==> config.mk <==
export PLATFORM = asap7
export DESIGN_NAME = rx_block_buffer
export DESIGN_NICKNAME = d
export VERILOG_FILES = /design/src/rtl/rx_block_buffer.sv
export SDC_FILE = /design/constraint.sdc
export NUM_CORES = 1
export LEC_CHECK = 0
export ABC_CLOCK_PERIOD_IN_PS = 190
export BUFFER_PORTS_ARGS = -buffer_cell BUFx2_ASAP7_75t_R
export CORE_UTILIZATION = 23
export CORNER = BC
export DETAILED_ROUTE_END_ITERATION = 10
export MAX_ROUTING_LAYER = M5
export PLACE_DENSITY = 0.4
export SLEW_MARGIN = 20
export SYNTH_ARGS = -nofsm -noshare
export SYNTH_HDL_FRONTEND = slang
export SYNTH_SLANG_ARGS = --single-unit
export TNS_END_PERCENT = 30
==> constraint.sdc <==
# times in ps, capacitances in fF
create_clock -name clk -period 190 [get_ports clk]
set_input_delay 38 -clock clk [delete_from_list [all_inputs] [get_ports clk]]
set_output_delay 38 -clock clk [all_outputs]
set_load 2 [all_outputs]
==> src/rtl/rx_block_buffer.sv <==
// Purpose : packs 32-bit words from the AHB slave into 128-bit key/data blocks and queues them for the AES core.
// Latency : o_blk_valid rises the cycle after the edge that accepts the last word of a block.
// Backpres: valid/ready pop; a completed block that finds the FIFO full (and no pop that edge) is dropped and flagged sticky.
//
// Build option: define RX_BYTE_SWAP_EN to byte-reverse each incoming word before it is stored.
//
// Ports:
//   clk, n_rst       clock, asynchronous active-low reset
//   i_shift_en       one word accepted per high cycle
//   i_word_in        incoming word
//   i_data_type      1 = key block, 0 = data block; sampled on the first word of a block
//   i_flush          synchronous clear of assembly, FIFO and status
//   i_blk_ready      consumer ready
//   o_blk_valid      FIFO head holds a block
//   o_blk_data       FIFO head block (word 0 in the MSBs)
//   o_blk_is_key     tag of the FIFO head
//   o_word_ct        words held in the assembly register
//   o_full, o_empty  FIFO occupancy status
//   o_overflow       sticky, a completed block was dropped
//   o_blk_count      blocks committed since reset/flush, wraps
module rx_block_buffer #(
  parameter int WORD_W        = 32,
  parameter int WORDS_PER_BLK = 4,
  parameter int DEPTH         = 2
) (
  input  logic                              clk,
  input  logic                              n_rst,
  input  logic                              i_shift_en,
  input  logic [WORD_W-1:0]                 i_word_in,
  input  logic                              i_data_type,
  input  logic                              i_flush,
  input  logic                              i_blk_ready,
  output logic                              o_blk_valid,
  output logic [WORD_W*WORDS_PER_BLK-1:0]   o_blk_data,
  output logic                              o_blk_is_key,
  output logic [$clog2(WORDS_PER_BLK)-1:0]  o_word_ct,
  output logic                              o_full,
  output logic                              o_empty,
  output logic                              o_overflow,
  output logic [7:0]                        o_blk_count
);

  localparam int BLK_W = WORD_W * WORDS_PER_BLK;
  localparam int AW    = $clog2(DEPTH);
  localparam int CW    = $clog2(WORDS_PER_BLK);

  logic [BLK_W-1:0]  r_asm;
  logic              r_tag;
  logic [CW-1:0]     r_word_ct;
  logic [BLK_W-1:0]  r_mem [DEPTH];
  logic              r_mem_tag [DEPTH];
  logic [AW-1:0]     r_wr_ptr;
  logic [AW-1:0]     r_rd_ptr;
  logic [AW:0]       r_occ;
  logic              r_overflow;
  logic [7:0]        r_blk_count;

  logic [WORD_W-1:0] w_word;
  logic [BLK_W-1:0]  w_asm_nxt;
  logic              w_tag_nxt;
  logic              w_last;
  logic              w_pop;
  logic              w_push;
  logic              w_drop;

`ifdef RX_BYTE_SWAP_EN
  assign w_word = {i_word_in[7:0], i_word_in[15:8], i_word_in[23:16], i_word_in[31:24]};
`else
  assign w_word = i_word_in;
`endif

  // Assembly view including the word arriving this cycle, so the final word
  // can be committed on the same edge it is accepted.
  always_comb begin
    w_asm_nxt = r_asm;
    if (i_shift_en) begin
      for (int i = 0; i < WORDS_PER_BLK; i++) begin
        if (r_word_ct == CW'(i)) begin
          w_asm_nxt[(WORDS_PER_BLK-1-i)*WORD_W +: WORD_W] = w_word;
        end
      end
    end
  end

  assign w_tag_nxt = (r_word_ct == '0) ? i_data_type : r_tag;
  assign w_last    = i_shift_en && (r_word_ct == CW'(WORDS_PER_BLK-1));

  assign o_full  = (r_occ == (AW+1)'(DEPTH));
  assign o_empty = (r_occ == '0);

  // Flush wins over both a pop and a commit on the same edge.
  assign w_pop  = !o_empty && i_blk_ready && !i_flush;
  assign w_push = w_last && (!o_full || w_pop) && !i_flush;
  assign w_drop = w_last && o_full && !w_pop && !i_flush;

  always_ff @(posedge clk or negedge n_rst) begin
    if (!n_rst) begin
      r_asm     <= '0;
      r_tag     <= 1'b0;
      r_word_ct <= '0;
    end else if (i_flush) begin
      r_asm     <= '0;
      r_tag     <= 1'b0;
      r_word_ct <= '0;
    end else if (i_shift_en) begin
      r_asm     <= w_asm_nxt;
      r_tag     <= w_tag_nxt;
      r_word_ct <= r_word_ct + 1'b1;
    end
  end

  // When full with a simultaneous pop, wr_ptr equals rd_ptr: the head is read
  // combinationally before the edge, so overwriting that slot is safe.
  always_ff @(posedge clk or negedge n_rst) begin
    if (!n_rst) begin
      for (int i = 0; i < DEPTH; i++) begin
        r_mem[i]     <= '0;
        r_mem_tag[i] <= 1'b0;
      end
    end else if (w_push) begin
      r_mem[r_wr_ptr]     <= w_asm_nxt;
      r_mem_tag[r_wr_ptr] <= w_tag_nxt;
    end
  end

  always_ff @(posedge clk or negedge n_rst) begin
    if (!n_rst) begin
      r_wr_ptr    <= '0;
      r_rd_ptr    <= '0;
      r_occ       <= '0;
      r_overflow  <= 1'b0;
      r_blk_count <= 8'd0;
    end else if (i_flush) begin
      r_wr_ptr    <= '0;
      r_rd_ptr    <= '0;
      r_occ       <= '0;
      r_overflow  <= 1'b0;
      r_blk_count <= 8'd0;
    end else begin
      if (w_push) begin
        r_wr_ptr    <= r_wr_ptr + 1'b1;
        r_blk_count <= r_blk_count + 8'd1;
      end
      if (w_pop) begin
        r_rd_ptr <= r_rd_ptr + 1'b1;
      end
      if (w_push && !w_pop) begin
        r_occ <= r_occ + 1'b1;
      end else if (w_pop && !w_push) begin
        r_occ <= r_occ - 1'b1;
      end
      if (w_drop) begin
        r_overflow <= 1'b1;
      end
    end
  end

  assign o_blk_valid  = !o_empty;
  assign o_blk_data   = r_mem[r_rd_ptr];
  assign o_blk_is_key = r_mem_tag[r_rd_ptr];
  assign o_word_ct    = r_word_ct;
  assign o_overflow   = r_overflow;
  assign o_blk_count  = r_blk_count;

endmodule

# --- After elaboration in Yosys (flattened, before gate mapping) ---
# Index checks and enable logic that the tools add are counted.
word_totals:
  register_bits: 402
  output_inout_bits: 143
  elab_cells: 86
op_classes:
  n_addsub: 6
  magnitude_cmp: 3
  n_eq_ne: 4
  mux: 35
  n_bitwise: 2
  n_reduce_logical: 24
ops:
  columns: ["cell", "n"]
  rows:
  - ["$mux 128", 7]
  - ["$bwmux 256", 1]
  - ["$demux 128 s1", 1]
  - ["$mux 32", 4]
  - ["$mux 8", 2]
  - ["$mux 1", 13]
  - ["$logic_and 1x1->1", 11]
  - ["$mux 2", 5]
  - ["$add 8x1->8 const B", 1]
  - ["$reduce_bool 2->1", 4]
  - ["$eq 2x2->1 const B", 3]
  - ["$logic_not 1->1", 5]
  - ["$add 2x1->2 const B", 2]
  - ["$ge 2x2->1 const B", 2]
  - ["$logic_not 2->1", 2]
  - ["$not 1->2", 2]
  - ["$reduce_bool 3->1", 1]
  - ["$add 1x1->1 const B", 2]
  - ["$bwmux 2", 1]
  - ["$eq 2x1->1 const B", 1]
  - ["$lt 2x1->1 const B", 1]
  - ["$sub 2x1->2 const B", 1]
  - ["$demux 1 s1", 1]
  - ["$logic_or 1x1->1", 1]

# --- Longest topological paths before layout ---
# Gate-level depths: netlist of run 1.
logic_depth:
  depth_word: 12
  mapped_depth: 8

# --- Worst setup path after synthesis of run 1 ---
# No wires, ideal clock.
synth_path:
  path_type: "reg-to-reg"
  start: "reg r_occ[0]"
  end: "reg r_mem[100] (netlist name)"
  t_arrival_ps: 191.7
  t_required_ps: 175.4
  slack_ps: -16.3
  stages_incl_launch_ff: 8
  cell_sequence: "DFFASRHQNx1 -> INVx1 -> AO211x2 -> BUFx6f -> AND4x1 -> BUFx6f -> BUFx6f -> OA21x2"
synth_between:
  elab_chain_len: 7
  elab_cells_between_ends: 9
  classes_between: "eq/ne: 1; reduce/logical: 8"
synth_rtl:
  columns: ["item", "line_no", "text"]
  rows:
  - ["start: declaration", "54", "logic [AW:0] r_occ;"]
  - ["start signal: assignment", "148", "r_occ <= r_occ + 1'b1;"]
  - ["start signal: assignment", "150", "r_occ <= r_occ - 1'b1;"]
  - ["$logic_not 2->1", "89", "assign o_empty = (r_occ == '0);"]
  - ["$logic_not 1->1", "92", "assign w_pop = !o_empty && i_blk_ready && !i_flush;"]
  - ["$logic_and 1x1->1 (2 in series)", "92", null]
  - ["$logic_or 1x1->1 *", "93", "assign w_push = w_last && (!o_full || w_pop) && !i_flush;"]
  - ["$logic_and 1x1->1 * (2 in series)", "93", null]
  - ["end signal: indexed assignment", "121", "r_mem[r_wr_ptr] <= w_asm_nxt;"]
  - ["end: declaration", "50", "logic [BLK_W-1:0] r_mem [DEPTH];"]
# Every way passes the cells marked *; elsewhere a longest branch is shown, timed or not.
# A chain may end at the register's enable or synchronous reset.

# --- Worst setup path in the final report of run 1 ---
layout_path:
  start: "reg r_rd_ptr"
  end: "out o_blk_is_key"
layout_between:
  elab_chain_len: 4
layout_rtl:
  columns: ["item", "line_no", "text"]
  rows:
  - ["start: declaration", "53", "logic [AW-1:0] r_rd_ptr;"]
  - ["start signal: assignment", "145", "r_rd_ptr <= r_rd_ptr + 1'b1;"]
  - ["$not 1->2 (not written as such)", "160", "assign o_blk_is_key = r_mem_tag[r_rd_ptr];"]
  - ["$mux 1 (not written as such) (3 in series)", "160", null]
  - ["end: declaration", "35", "output logic o_blk_is_key,"]
# No other way between the ends. The select of a mux whose other input is x is not followed.

==> flow_summary_export.csv, run 1 <==
group,metric,value,unit
worst_hold_path,hold_path_cell_cnt,4,
floorplan,initial_util,23.2,%
setup_path,crit_path_start_kind,"flop",
layout,final_cell_count_no_fill,3003,
setup_path,worstSetupEndpointType,"output pin",
grt,first_global_vias,19549,
setup_path,critical_path_class,"flop to output pin",
clocking,cts.clk_slew.worst_paths,14,ps
setup_path,cp_slowest_stage_delay,46,ps
setup_path,cp_top_family,"buffers and inverters",
logic_synthesis,synth-seq-cells,370,
logic_synthesis,yosys_warnings,1,
layout,antenna-diode-count,0,
floorplan,num_io_pins,181,
pwr,ir_drop_worst_case_vdd,8.27,mV
route,wl_per_cell,3.21,microns
grt,globalRoute.busiestLayer,"M2",
setup_path,path_max_fanout,7,
floorplan,design.core.area,1250,sq um
worst_hold_path,worstHoldStart,"i_word_in[27]",
run_status,violated_checks,"negative setup slack",
floorplan,die_x,37.6,microns
route,drtIter0Drc,352,
placed_design,hpwlAfterDp,6.50,mm
timing,worstMarginPinSlew,196,ps
grt,grt.total_usage,10.3,%
floorplan,die-height,37.6,microns
timing,number_of_max_slew_violations_in_the_final_report,0,
timing,hold_violation_total_from_the_final_report,0,
setup_path,reg2reg_from,"o_word_ct[1]",
placed_design,place.port_buffers,180,
grt,global_route_wire_length_before_repair,13.4,mm
setup_path,r2r_setup_slack,-25,ps
timing,setup_slack,-82.2,ps
worst_hold_path,hp-class,"input port to flop",
pwr,cell_pwr_density,21900,nW/um^2
timing,min_period,272,ps
route,dr.pass1.iters,4,
clocking,clockRootBuffer,"BUFx8_ASAP7_75t_R",
logic_synthesis,syn_area,291,sq um
floorplan,fp.dieArea,1410,sq um
grt,gr-usage-m3,16.2,%
setup_path,cp_common_cell,"BUFx12f_ASAP7_75t_R",
placed_design,finalWeightedCongestion,0.612,
route,route.detailed.drc,0,
setup_path,crit-reg2reg-capture,"r_mem[103]",
clocking,clock_path_buffers,3,
clocking,tritoncts_clock_tree,"done",
timing,slew-limit-headroom,38.6,%
pwr,leakage_power_summed_over_all_cells,221,nW
clocking,number_of_buffers_inserted_during_clock_tree_synthesis,24,
route,detailroute.via_count,22326,
placed_design,dp_cells,2883,
timing,maxClockFrequency,3670,MHz
grt,gr-usage-m2,19.6,%
route,detail_route.wirelength,9.65,mm
logic_synthesis,post_syn_instances,2025,
floorplan,row_count,131,
grt,use_m4,1.53,%
grt,grt_overflow,0,
clocking,insertion_delay,77,ps
layout,areaGrowthSynthToFinish,26.8,%
layout,fraction_of_layout_instances_using_a_drive_strength_above_1,41.7,%
setup_path,r2r_cells,6,
setup_path,critical_path.startpoint,"r_rd_ptr",
setup_path,crit_chain,"BUFx10 > BUFx12f > BUFx12f > NAND2x1 > OA21x2 > BUFx3",
layout,fillers,5645,
logic_synthesis,synth_cell_type_count,28,
layout,layout_nets,2695,
timing,unrepaired_setup_endpoints_after_global_routing,"true",
pwr,finalPower,8.08,mW
grt,grt_start_max_net_pins,66,
setup_path,critical_path.n_buffers_inverters,4,
setup_path,critical_path_arrival,234,ps
setup_path,cp_slowest_cell,"DFFASRHQNx1_ASAP7_75t_R",
timing,finalCritPeriodShare,143,%
run,max-cap-violations,0,
route,ant_nets,0,
timing,totalNegativeSetupSlack,-14919,ps
setup_path,crit_required,152,ps
layout,layout.cells.most_common_list,"DFFASRHQNx1_ASAP7_75t_R, TIEHIx1_ASAP7_75t_R, OA21x2_ASAP7_75t_R",
logic_synthesis,synth_area_per_cell,0.144,sq um
clocking,cts.htree.levels,1,
clocking,tritoncts_num_sinks,370,
route,route.detailed.vias_per_inst,7.43,
timing,setup-violations-final,474,
timing,final.setup_skew,8.92,ps
worst_hold_path,hold_end,"r_asm[59]",
run_status,outcome,"finished with violations",
logic_synthesis,synth_sequential_area_ratio,48.2,%
==> power breakdown <==
group | total (mW) | switching, mW | internal (mW)
clock | 2.59 | 1.17 | 1.42
sequential | 2.88 | 0.326 | 2.56
combinational | 2.61 | 1.16 | 1.45
==> synthesized netlist by cell type <==
cell                     number  share of area [%]
AND2x2_ASAP7_75t_R           34                1.0
AND3x1_ASAP7_75t_R           11               0.33
AND3x4_ASAP7_75t_R            1              0.070
AND4x1_ASAP7_75t_R           35                1.2
AND5x1_ASAP7_75t_R            7               0.28
AO211x2_ASAP7_75t_R           1              0.080
AO21x1_ASAP7_75t_R           63                1.9
AO31x2_ASAP7_75t_R            4               0.32
AOI21x1_ASAP7_75t_R          66                2.6
BUFx2_ASAP7_75t_R           155                3.9
BUFx3_ASAP7_75t_R            33               0.99
BUFx4f_ASAP7_75t_R            2              0.080
BUFx6f_ASAP7_75t_R           14               0.70
DFFASRHQNx1_ASAP7_75t_R     370                 48
INVx1_ASAP7_75t_R           339                5.1
INVx2_ASAP7_75t_R             2              0.040
INVx3_ASAP7_75t_R             2              0.050
NAND2x1_ASAP7_75t_R         167                5.0
NAND3x1_ASAP7_75t_R           1              0.055
NOR2x1_ASAP7_75t_R           40                1.2
OA211x2_ASAP7_75t_R          34                1.4
OA21x2_ASAP7_75t_R          359                 13
OA31x2_ASAP7_75t_R           64                4.8
OR2x2_ASAP7_75t_R             2              0.060
OR3x1_ASAP7_75t_R            19               0.57
OR4x1_ASAP7_75t_R           135                4.7
OR5x1_ASAP7_75t_R            64                2.6
TIEHIx1_ASAP7_75t_R           1              0.015
==> through the flow <==
step	utilization, %	setup WS (ps)	instance area, sq um	hold WS, ps
2_1_floorplan	-	-9.66	307	21.1
3_3_place_gp	26.7	-12.3	335	42.1
3_5_place_dp	26.7	-12.2	335	42.6
4_1_cts	28.6	-87.1	359	0.0688
5_1_grt	29.4	-94.7	369	1.35
6_report	29.4	-82.2	369	4.07
==> layer usage <==
layer,routed length (microns),part of all wire (%)
M7,0,0
M6,0,0
M5,206,2.1
M4,660,6.8
M3,4760,49
M2,4030,42
==> registers in the layout, summed over array words and instances (netlist names) <==
| register | count |
|---|---|
| r_rd_ptr | 1 |
| o_overflow | 1 |
| r_wr_ptr | 1 |
| r_mem | 256 |
| r_asm | 96 |
| o_blk_count | 8 |
| r_tag | 1 |
| r_mem_tag | 2 |
| o_word_ct | 2 |
| r_occ | 2 |
==> worst max-delay path by stage <==
stage                 endpoint  slack, ps  cells after the start
3_3_place_gp    o_blk_count[5]        -12                      7
4_1_cts         o_blk_data[21]        -87                      6
3_5_place_dp        r_mem[190]        -12                      6
5_1_grt        o_blk_data[104]        -95                      6
2_1_floorplan       r_mem[100]        -10                      7
6_report          o_blk_is_key        -82                      6
==> logic make-up after synthesis <==
logic type | after synthesis | synth area share (%)
AO/OA/AOI/OAI | 591 | 23.7
buffers and inverters | 547 | 10.9
AND/OR/NAND/NOR | 516 | 17.2
flip-flops | 370 | 48.2
other | 1 | 0.0150
==> worst reg2reg max path: stages, from the launching register on <==
cell and delay [ps]:
DFFASRHQNx1_ASAP7_75t_R 55, INVx3_ASAP7_75t_R 12, BUFx3_ASAP7_75t_R 14, AND3x4_ASAP7_75t_R 20, AND4x2_ASAP7_75t_R 32, BUFx10_ASAP7_75t_R 25, OA21x2_ASAP7_75t_R 42
==> area by class of cell <==
class | count | area (sq um) | share of cell area [%]
Sequential cell | 370 | 140 | 38.1
Multi-Input combinational cell | 1107 | 125 | 33.9
Timing Repair Buffer | 441 | 51.9 | 14.1
Clock inverter | 8 | 1.18 | 0.320
Clock buffer | 36 | 9.43 | 2.56
Tap cell | 328 | 9.56 | 2.60
Inverter | 343 | 15.1 | 4.11
Tie cell | 370 | 16.2 | 4.39
==> what timing repair did <==
| action | in CTS | in global routing |
|---|---|---|
| pin swaps | 21 | 84 |
| resized for setup | 227 | 178 |
| hold buffers | 27 | 0 |
| setup buffers | 13 | 9 |
| cloned | 19 | 10 |
| setup endpoints to repair | 447 | 486 |
| hold endpoints to repair | 183 | 0 |
Note: power is estimated with default switching activity, not from simulation.
==> inputs of run 2 (changes only) <==
--- a/config.mk
+++ b/config.mk
@@ -6,7 +6,8 @@
 export NUM_CORES = 1
 export LEC_CHECK = 0
 export ABC_CLOCK_PERIOD_IN_PS = 190
-export BUFFER_PORTS_ARGS = -buffer_cell BUFx2_ASAP7_75t_R
+export BUFFER_PORTS_ARGS = -buffer_cell BUFx4_ASAP7_75t_R
+export CORE_ASPECT_RATIO = 1.1
 export CORE_UTILIZATION = 23
 export CORNER = BC
 export DETAILED_ROUTE_END_ITERATION = 10
==> run 2 against run 1 <==
Against the previous run:
- the run still ends with negative setup slack unresolved
- clock skew is 2.7 ps lower
- sequential power hardly changed
- sequential share of layout area is 1.4 points lower
- non-clock buffer count is 31 higher
- flip-flop and latch count stayed put
- fmax is 2.6% lower
- global-route usage hardly changed
- setup slack worse by 7.3 ps
- design area is 3.8% higher
- final cell count is 1.5% higher
- largest power group is now combinational logic
==> flow_summary_export.csv, run 2 (synthesis results as in run 1) <==
group,metric,value,unit
clocking,tritoncts_num_sinks,370,
floorplan,row_count,137,
placed_design,dpl_worst_slack,-17.8,ps
setup_path,critical_path_arrival,241,ps
run,max-cap-violations,0,
timing,slew-limit-headroom,47.6,%
setup_path,cp_slowest_stage_delay,39,ps
worst_hold_path,hp-class,"input port to async pin",
layout,layout.cells.most_common_list,"DFFASRHQNx1_ASAP7_75t_R, TIEHIx1_ASAP7_75t_R, OA21x2_ASAP7_75t_R",
route,ant_nets,0,
setup_path,worstSetupEndpointType,"output pin",
run_status,outcome,"finished with violations",
timing,maxClockFrequency,3580,MHz
timing,finalCritPeriodShare,147,%
run_status,violated_checks,"negative setup slack",
setup_path,cp_common_cell,"BUFx12f_ASAP7_75t_R",
pwr,finalPower,8.36,mW
clocking,number_of_buffers_inserted_during_clock_tree_synthesis,23,
timing,unrepaired_setup_endpoints_after_global_routing,"true",
floorplan,fp.dieArea,1410,sq um
floorplan,die_x,35.9,microns
layout,largest_reg_flops,256,
timing,finalHoldWorstSlack,2.43,ps
route,route.detailed.vias_per_inst,7.26,
timing,setup_slack,-89.5,ps
setup_path,crit_chain,"BUFx3 > BUFx12f > BUFx12f > BUFx12f > NAND2x2 > OA21x2 > BUFx6f",
grt,global_route_wire_length_before_repair,13.5,mm
setup_path,cp_slowest_cell,"DFFASRHQNx1_ASAP7_75t_R",
route,wl_per_cell,3.14,microns
grt,grt_start_max_net_pins,48,
setup_path,critical_path.startpoint,"r_rd_ptr",
route,drtIter0Drc,461,
layout,most_flop_heavy_register,"r_mem",
pwr,cell_pwr_density,21900,nW/um^2
setup_path,critical_path.n_buffers_inverters,5,
placed_design,finalWeightedCongestion,0.611,
layout,fraction_of_layout_instances_using_a_drive_strength_above_1,42.8,%
setup_path,critical_path_class,"flop to output pin",
setup_path,r2r_setup_slack,-24,ps
floorplan,num_io_pins,181,
route,dr.pass1.iters,4,
setup_path,crit_path_start_kind,"flop",
clocking,cts.htree.levels,1,
timing,final.setup_skew,6.27,ps
route,detail_route.wirelength,9.57,mm
placed_design,dp_cells,2894,
grt,grt.total_usage,10.3,%
floorplan,initial_util,23.2,%
timing,number_of_max_slew_violations_in_the_final_report,0,
layout,multi_input_comb_area,126,sq um
grt,grt_overflow,0,
floorplan,die-height,39.3,microns
layout,final_cell_count_no_fill,3047,
clocking,cts.clk_slew.worst_paths,23,ps
route,detailroute.via_count,22111,
pwr,leakage_power_summed_over_all_cells,242,nW
timing,hold_violation_total_from_the_final_report,0,
clocking,clock_path_buffers,3,
route,route.detailed.drc,0,
floorplan,design.core.area,1250,sq um
setup_path,crit_required,152,ps
layout,area.sequential,140,sq um
layout,areaGrowthSynthToFinish,31.6,%
clocking,insertion_delay,72,ps
layout,fillers,5728,
timing,worstMarginPinSlew,168,ps
timing,setup-violations-final,456,
setup_path,crit-reg2reg-capture,"r_mem[0]",
layout,antenna-diode-count,0,
grt,first_global_vias,19749,
placed_design,place.port_buffers,180,
pwr,ir_drop_worst_case_vdd,8.05,mV
setup_path,cp-endpoint,"o_blk_data[78]",
clocking,tritoncts_clock_tree,"done",
placed_design,hpwlAfterDp,6.42,mm
layout,layout_nets,2725,
setup_path,cp_top_family,"buffers and inverters",
setup_path,crit_cells,7,
setup_path,reg2reg_from,"o_word_ct[0]",
clocking,clockRootBuffer,"BUFx8_ASAP7_75t_R",
setup_path,path_max_fanout,6,
timing,min_period,279,ps
setup_path,r2r_cells,7,
-- run 2: how the worst min path moves through the flow --
stage                         from              to  slack (ps)  cells past startpoint
floorplan                    n_rst  o_blk_count[0]          21                      0
global placement    o_blk_count[5]  o_blk_count[5]          42                      1
detailed placement  o_blk_count[5]  o_blk_count[5]          43                      1
CTS                  i_word_in[14]       r_asm[78]        0.08                      2
global route         i_word_in[14]       r_asm[78]         0.5                      2
finish                       n_rst      r_mem[133]           2                      3
-- run 2: routing by layer --
layer	share of wire, %	wire (microns)	global-route usage (%)	vias to the layer above
M4	6.2	593	1.28	151
M6	0	0	-	0
M1	-	-	-	7774
M5	1.9	179	1.07	0
M3	51	4850	16.9	1069
M2	41	3940	19.2	13117
M7	0	0	-	-
-- run 2: metrics by stage --
step | setup TNS, ps | util [%] | area, sq um
after floorplan | -1251 | - | 307
after global placement | -2976 | 27.2 | 341
after detailed placement | -3242 | 27.2 | 341
after CTS | -15168 | 29.6 | 371
after global routing | -16938 | 30.5 | 383
final | -14301 | 30.5 | 383
-- run 2: area by class of cell --
type	instances	area share, %
inverters	343	3.96
repair buffers	472	17.0
clock buffers	37	2.42
well taps	343	2.61
clock inverters	5	0.259
flip-flops and latches	370	36.7
multi-input cells	1107	32.9
tie cells	370	4.23
-- run 2: power breakdown --
group / internal [mW] / switching, mW / leakage (nW)
combinational: 1.72 / 1.21 / 192
clock: 1.38 / 1.15 / 9.57
sequential: 2.56 / 0.336 / 40.2
-- run 2: worst reg2reg max path: cells and delay by family (launching register included) --
| family | cells | stage delay (ps) |
|---|---|---|
| flip-flops | 1 | 49 |
| AND/OR/NAND/NOR | 2 | 51 |
| buffers and inverters | 4 | 76 |
| AO/OA/AOI/OAI | 1 | 21 |
-- run 2: what timing repair did --
action | 4_1_cts | 5_1_grt
setup endpoints to repair | 475 | 493
cloned | 20 | 10
hold buffers | 29 | 0
resized for setup | 319 | 222
hold endpoints to repair | 62 | 0
setup buffers | 31 | 24
pin swaps | 74 | 70
==> inputs of run 3 (changes only) <==
--- a/config.mk
+++ b/config.mk
@@ -12,7 +12,7 @@
 export CORNER = BC
 export DETAILED_ROUTE_END_ITERATION = 10
 export MAX_ROUTING_LAYER = M5
-export PLACE_DENSITY = 0.4
+export PLACE_DENSITY = 0.42
 export SLEW_MARGIN = 20
 export SYNTH_ARGS = -nofsm -noshare
 export SYNTH_HDL_FRONTEND = slang
==> run 3 against run 2 <==
Against the previous run:
- clock skew grew 3.0 ps
- core utilization decreased by 0.90 points
- first-iteration DRC count fell by 5.0%
- largest power group is now sequential cells
- the flow still finishes with violations (negative setup slack)
- flip-flop and latch count unchanged
- clock-buffer cell count fell by 4
- clock power decreased by 6%
- wire length shrank 3.2%
==> flow_summary_export.csv, run 3 (synthesis results as in run 1) <==
group,metric,value,unit
setup_path,crit-reg2reg-capture,"r_mem[34]",
worst_hold_path,hp-class,"input port to flop",
placed_design,finalWeightedCongestion,0.616,
setup_path,critical_path_class,"flop to output pin",
layout,fraction_of_layout_instances_using_a_drive_strength_above_1,40.2,%
setup_path,reg2reg_from,"r_occ[1]",
timing,worstMarginPinSlew,134,ps
route,detailroute.via_count,22133,
route,dr.pass1.iters,4,
timing,maxClockFrequency,3620,MHz
setup_path,critical_path.startpoint,"r_rd_ptr",
timing,min_period,276,ps
floorplan,design.core.area,1250,sq um
route,route.detailed.vias_per_inst,7.25,
clocking,clockRootBuffer,"BUFx8_ASAP7_75t_R",
timing,finalCritPeriodShare,145,%
worst_hold_path,hold_path_cell_cnt,2,
grt,grt.total_usage,9.84,%
route,detail_route.wirelength,9.27,mm
timing,number_of_max_slew_violations_in_the_final_report,0,
timing,final.setup_skew,9.31,ps
setup_path,r2r_setup_slack,-27,ps
pwr,ir_drop_worst_case_vdd,8.03,mV
setup_path,cp_slowest_stage_delay,46,ps
placed_design,placedInstanceArea,342,sq um
placed_design,hpwlAfterDp,6.44,mm
pwr,cell_pwr_density,21500,nW/um^2
timing,slew-limit-headroom,58.1,%
setup_path,critical_path.n_buffers_inverters,4,
clocking,cts.clk_slew.worst_paths,14,ps
layout,antenna-diode-count,0,
layout,layout_nets,2734,
layout,fillers,5699,
run,max-cap-violations,0,
setup_path,cp_top_family,"buffers and inverters",
timing,hold_violation_total_from_the_final_report,0,
clocking,cts.htree.levels,1,
layout,final_cell_count_no_fill,3053,
setup_path,crit_chain,"BUFx3 > BUFx6f > BUFx6f > NAND2x1 > OA21x2 > BUFx4",
setup_path,critical_path_arrival,238,ps
pwr,finalPower,7.97,mW
grt,global_route_wire_length_before_repair,12.9,mm
clocking,tritoncts_num_sinks,370,
timing,totalNegativeSetupSlack,-14771,ps
setup_path,crit_required,152,ps
worst_hold_path,worstHoldStart,"i_word_in[15]",
route,route.detailed.drc,0,
clocking,clock_path_buffers,3,
clocking,number_of_buffers_inserted_during_clock_tree_synthesis,23,
floorplan,die-height,39.3,microns
layout,largest_reg_flops,256,
floorplan,die_x,35.9,microns
worst_hold_path,hold_end,"r_asm[79]",
floorplan,fp.dieArea,1410,sq um
placed_design,place.port_buffers,180,
timing,setup-violations-final,419,
floorplan,row_count,137,
layout,final_design_area_no_fill,371,sq um
grt,grt_overflow,0,
grt,first_global_vias,19468,
layout,layout.cells.most_common_list,"DFFASRHQNx1_ASAP7_75t_R, TIEHIx1_ASAP7_75t_R, OA21x2_ASAP7_75t_R",
floorplan,num_io_pins,181,
setup_path,crit_path_start_kind,"flop",
route,wl_per_cell,3.04,microns
run_status,outcome,"finished with violations",
grt,grt_start_max_net_pins,46,
setup_path,cp_common_cell,"BUFx6f_ASAP7_75t_R",
setup_path,worstSetupEndpointType,"output pin",
clocking,tritoncts_clock_tree,"done",
setup_path,path_max_fanout,17,
placed_design,dp_cells,2914,
setup_path,r2r_cells,7,
route,ant_nets,0,
layout,most_flop_heavy_register,"r_mem",
timing,setup_slack,-86.0,ps
route,drtIter0Drc,438,
layout,areaGrowthSynthToFinish,27.7,%
pwr,leakage_power_summed_over_all_cells,222,nW
setup_path,cp_slowest_cell,"DFFASRHQNx1_ASAP7_75t_R",
run_status,violated_checks,"negative setup slack",
timing,unrepaired_setup_endpoints_after_global_routing,"true",
placed_design,dpl_worst_slack,-16.8,ps
floorplan,initial_util,23.2,%
clocking,insertion_delay,77,ps
==> run 3: cell types whose count changed in the layout (fill, tap and decap cells not counted), moves of 19 or more <==
cell	previous run	this run
AO21x1_ASAP7_75t_R	40	61
BUFx12f_ASAP7_75t_R	53	27
NAND2x2_ASAP7_75t_R	105	56
NAND2x1_ASAP7_75t_R	62	111
BUFx3_ASAP7_75t_R	100	119
BUFx4_ASAP7_75t_R	64	126
AO21x2_ASAP7_75t_R	23	2
BUFx6f_ASAP7_75t_R	203	156
==> run 3: routing by layer <==
layer	wire length, microns	share of wire, %	GRT usage (%)	vias to the layer above
M2	3800	41	18.3	13070
M5	178	1.9	1.11	0
M6	0	0	-	0
M7	0	0	-	-
M1	-	-	-	7790
M4	599	6.5	1.27	145
M3	4690	51	16.0	1128
==> run 3: area by class of cell <==
class | instances | area (sq um) | area share (%)
multi-input combinational | 1107 | 122 | 33.0
tie | 370 | 16.2 | 4.36
clock buffer | 33 | 8.46 | 2.28
timing repair buffer | 481 | 58.0 | 15.6
sequential | 370 | 140 | 37.8
inverter | 343 | 15.1 | 4.08
tap | 343 | 10.0 | 2.69
clock inverter | 6 | 0.787 | 0.212
==> run 3: worst max-delay path by stage <==
stage | end | slack [ps] | cells after the start
after floorplan | r_mem[100] | -10 | 7
after global placement | r_asm[107] | -16 | 6
after detailed placement | r_asm[108] | -17 | 6
after CTS | o_blk_data[79] | -88 | 6
after global routing | o_blk_data[66] | -97 | 6
final | o_blk_data[15] | -86 | 6
==> run 3: power by group <==
part	leakage, nW	internal (mW)	switching [mW]
Clock	8.79	1.27	1.13
Sequential	40.2	2.56	0.299
Combinational	173	1.56	1.16
Total	222	5.38	2.58
==> run 3: stage by stage <==
step / hold WS (ps) / utilization [%]
final: 5.36 / 29.6
after global routing: 1.47 / 29.6
after CTS: 0.208 / 28.7
after detailed placement: 42.8 / 27.3
after global placement: 42.0 / 27.3
after floorplan: 21.1 / -
==> run 3: repair_timing <==
| item | 4_1_cts | 5_1_grt |
|---|---|---|
| setup buffers | 10 | 29 |
| cloned | 8 | 18 |
| setup endpoints to repair | 434 | 484 |
| resized for setup | 101 | 177 |
| hold buffers | 36 | 0 |
| hold endpoints to repair | 96 | 0 |
| pin swaps | 13 | 45 |
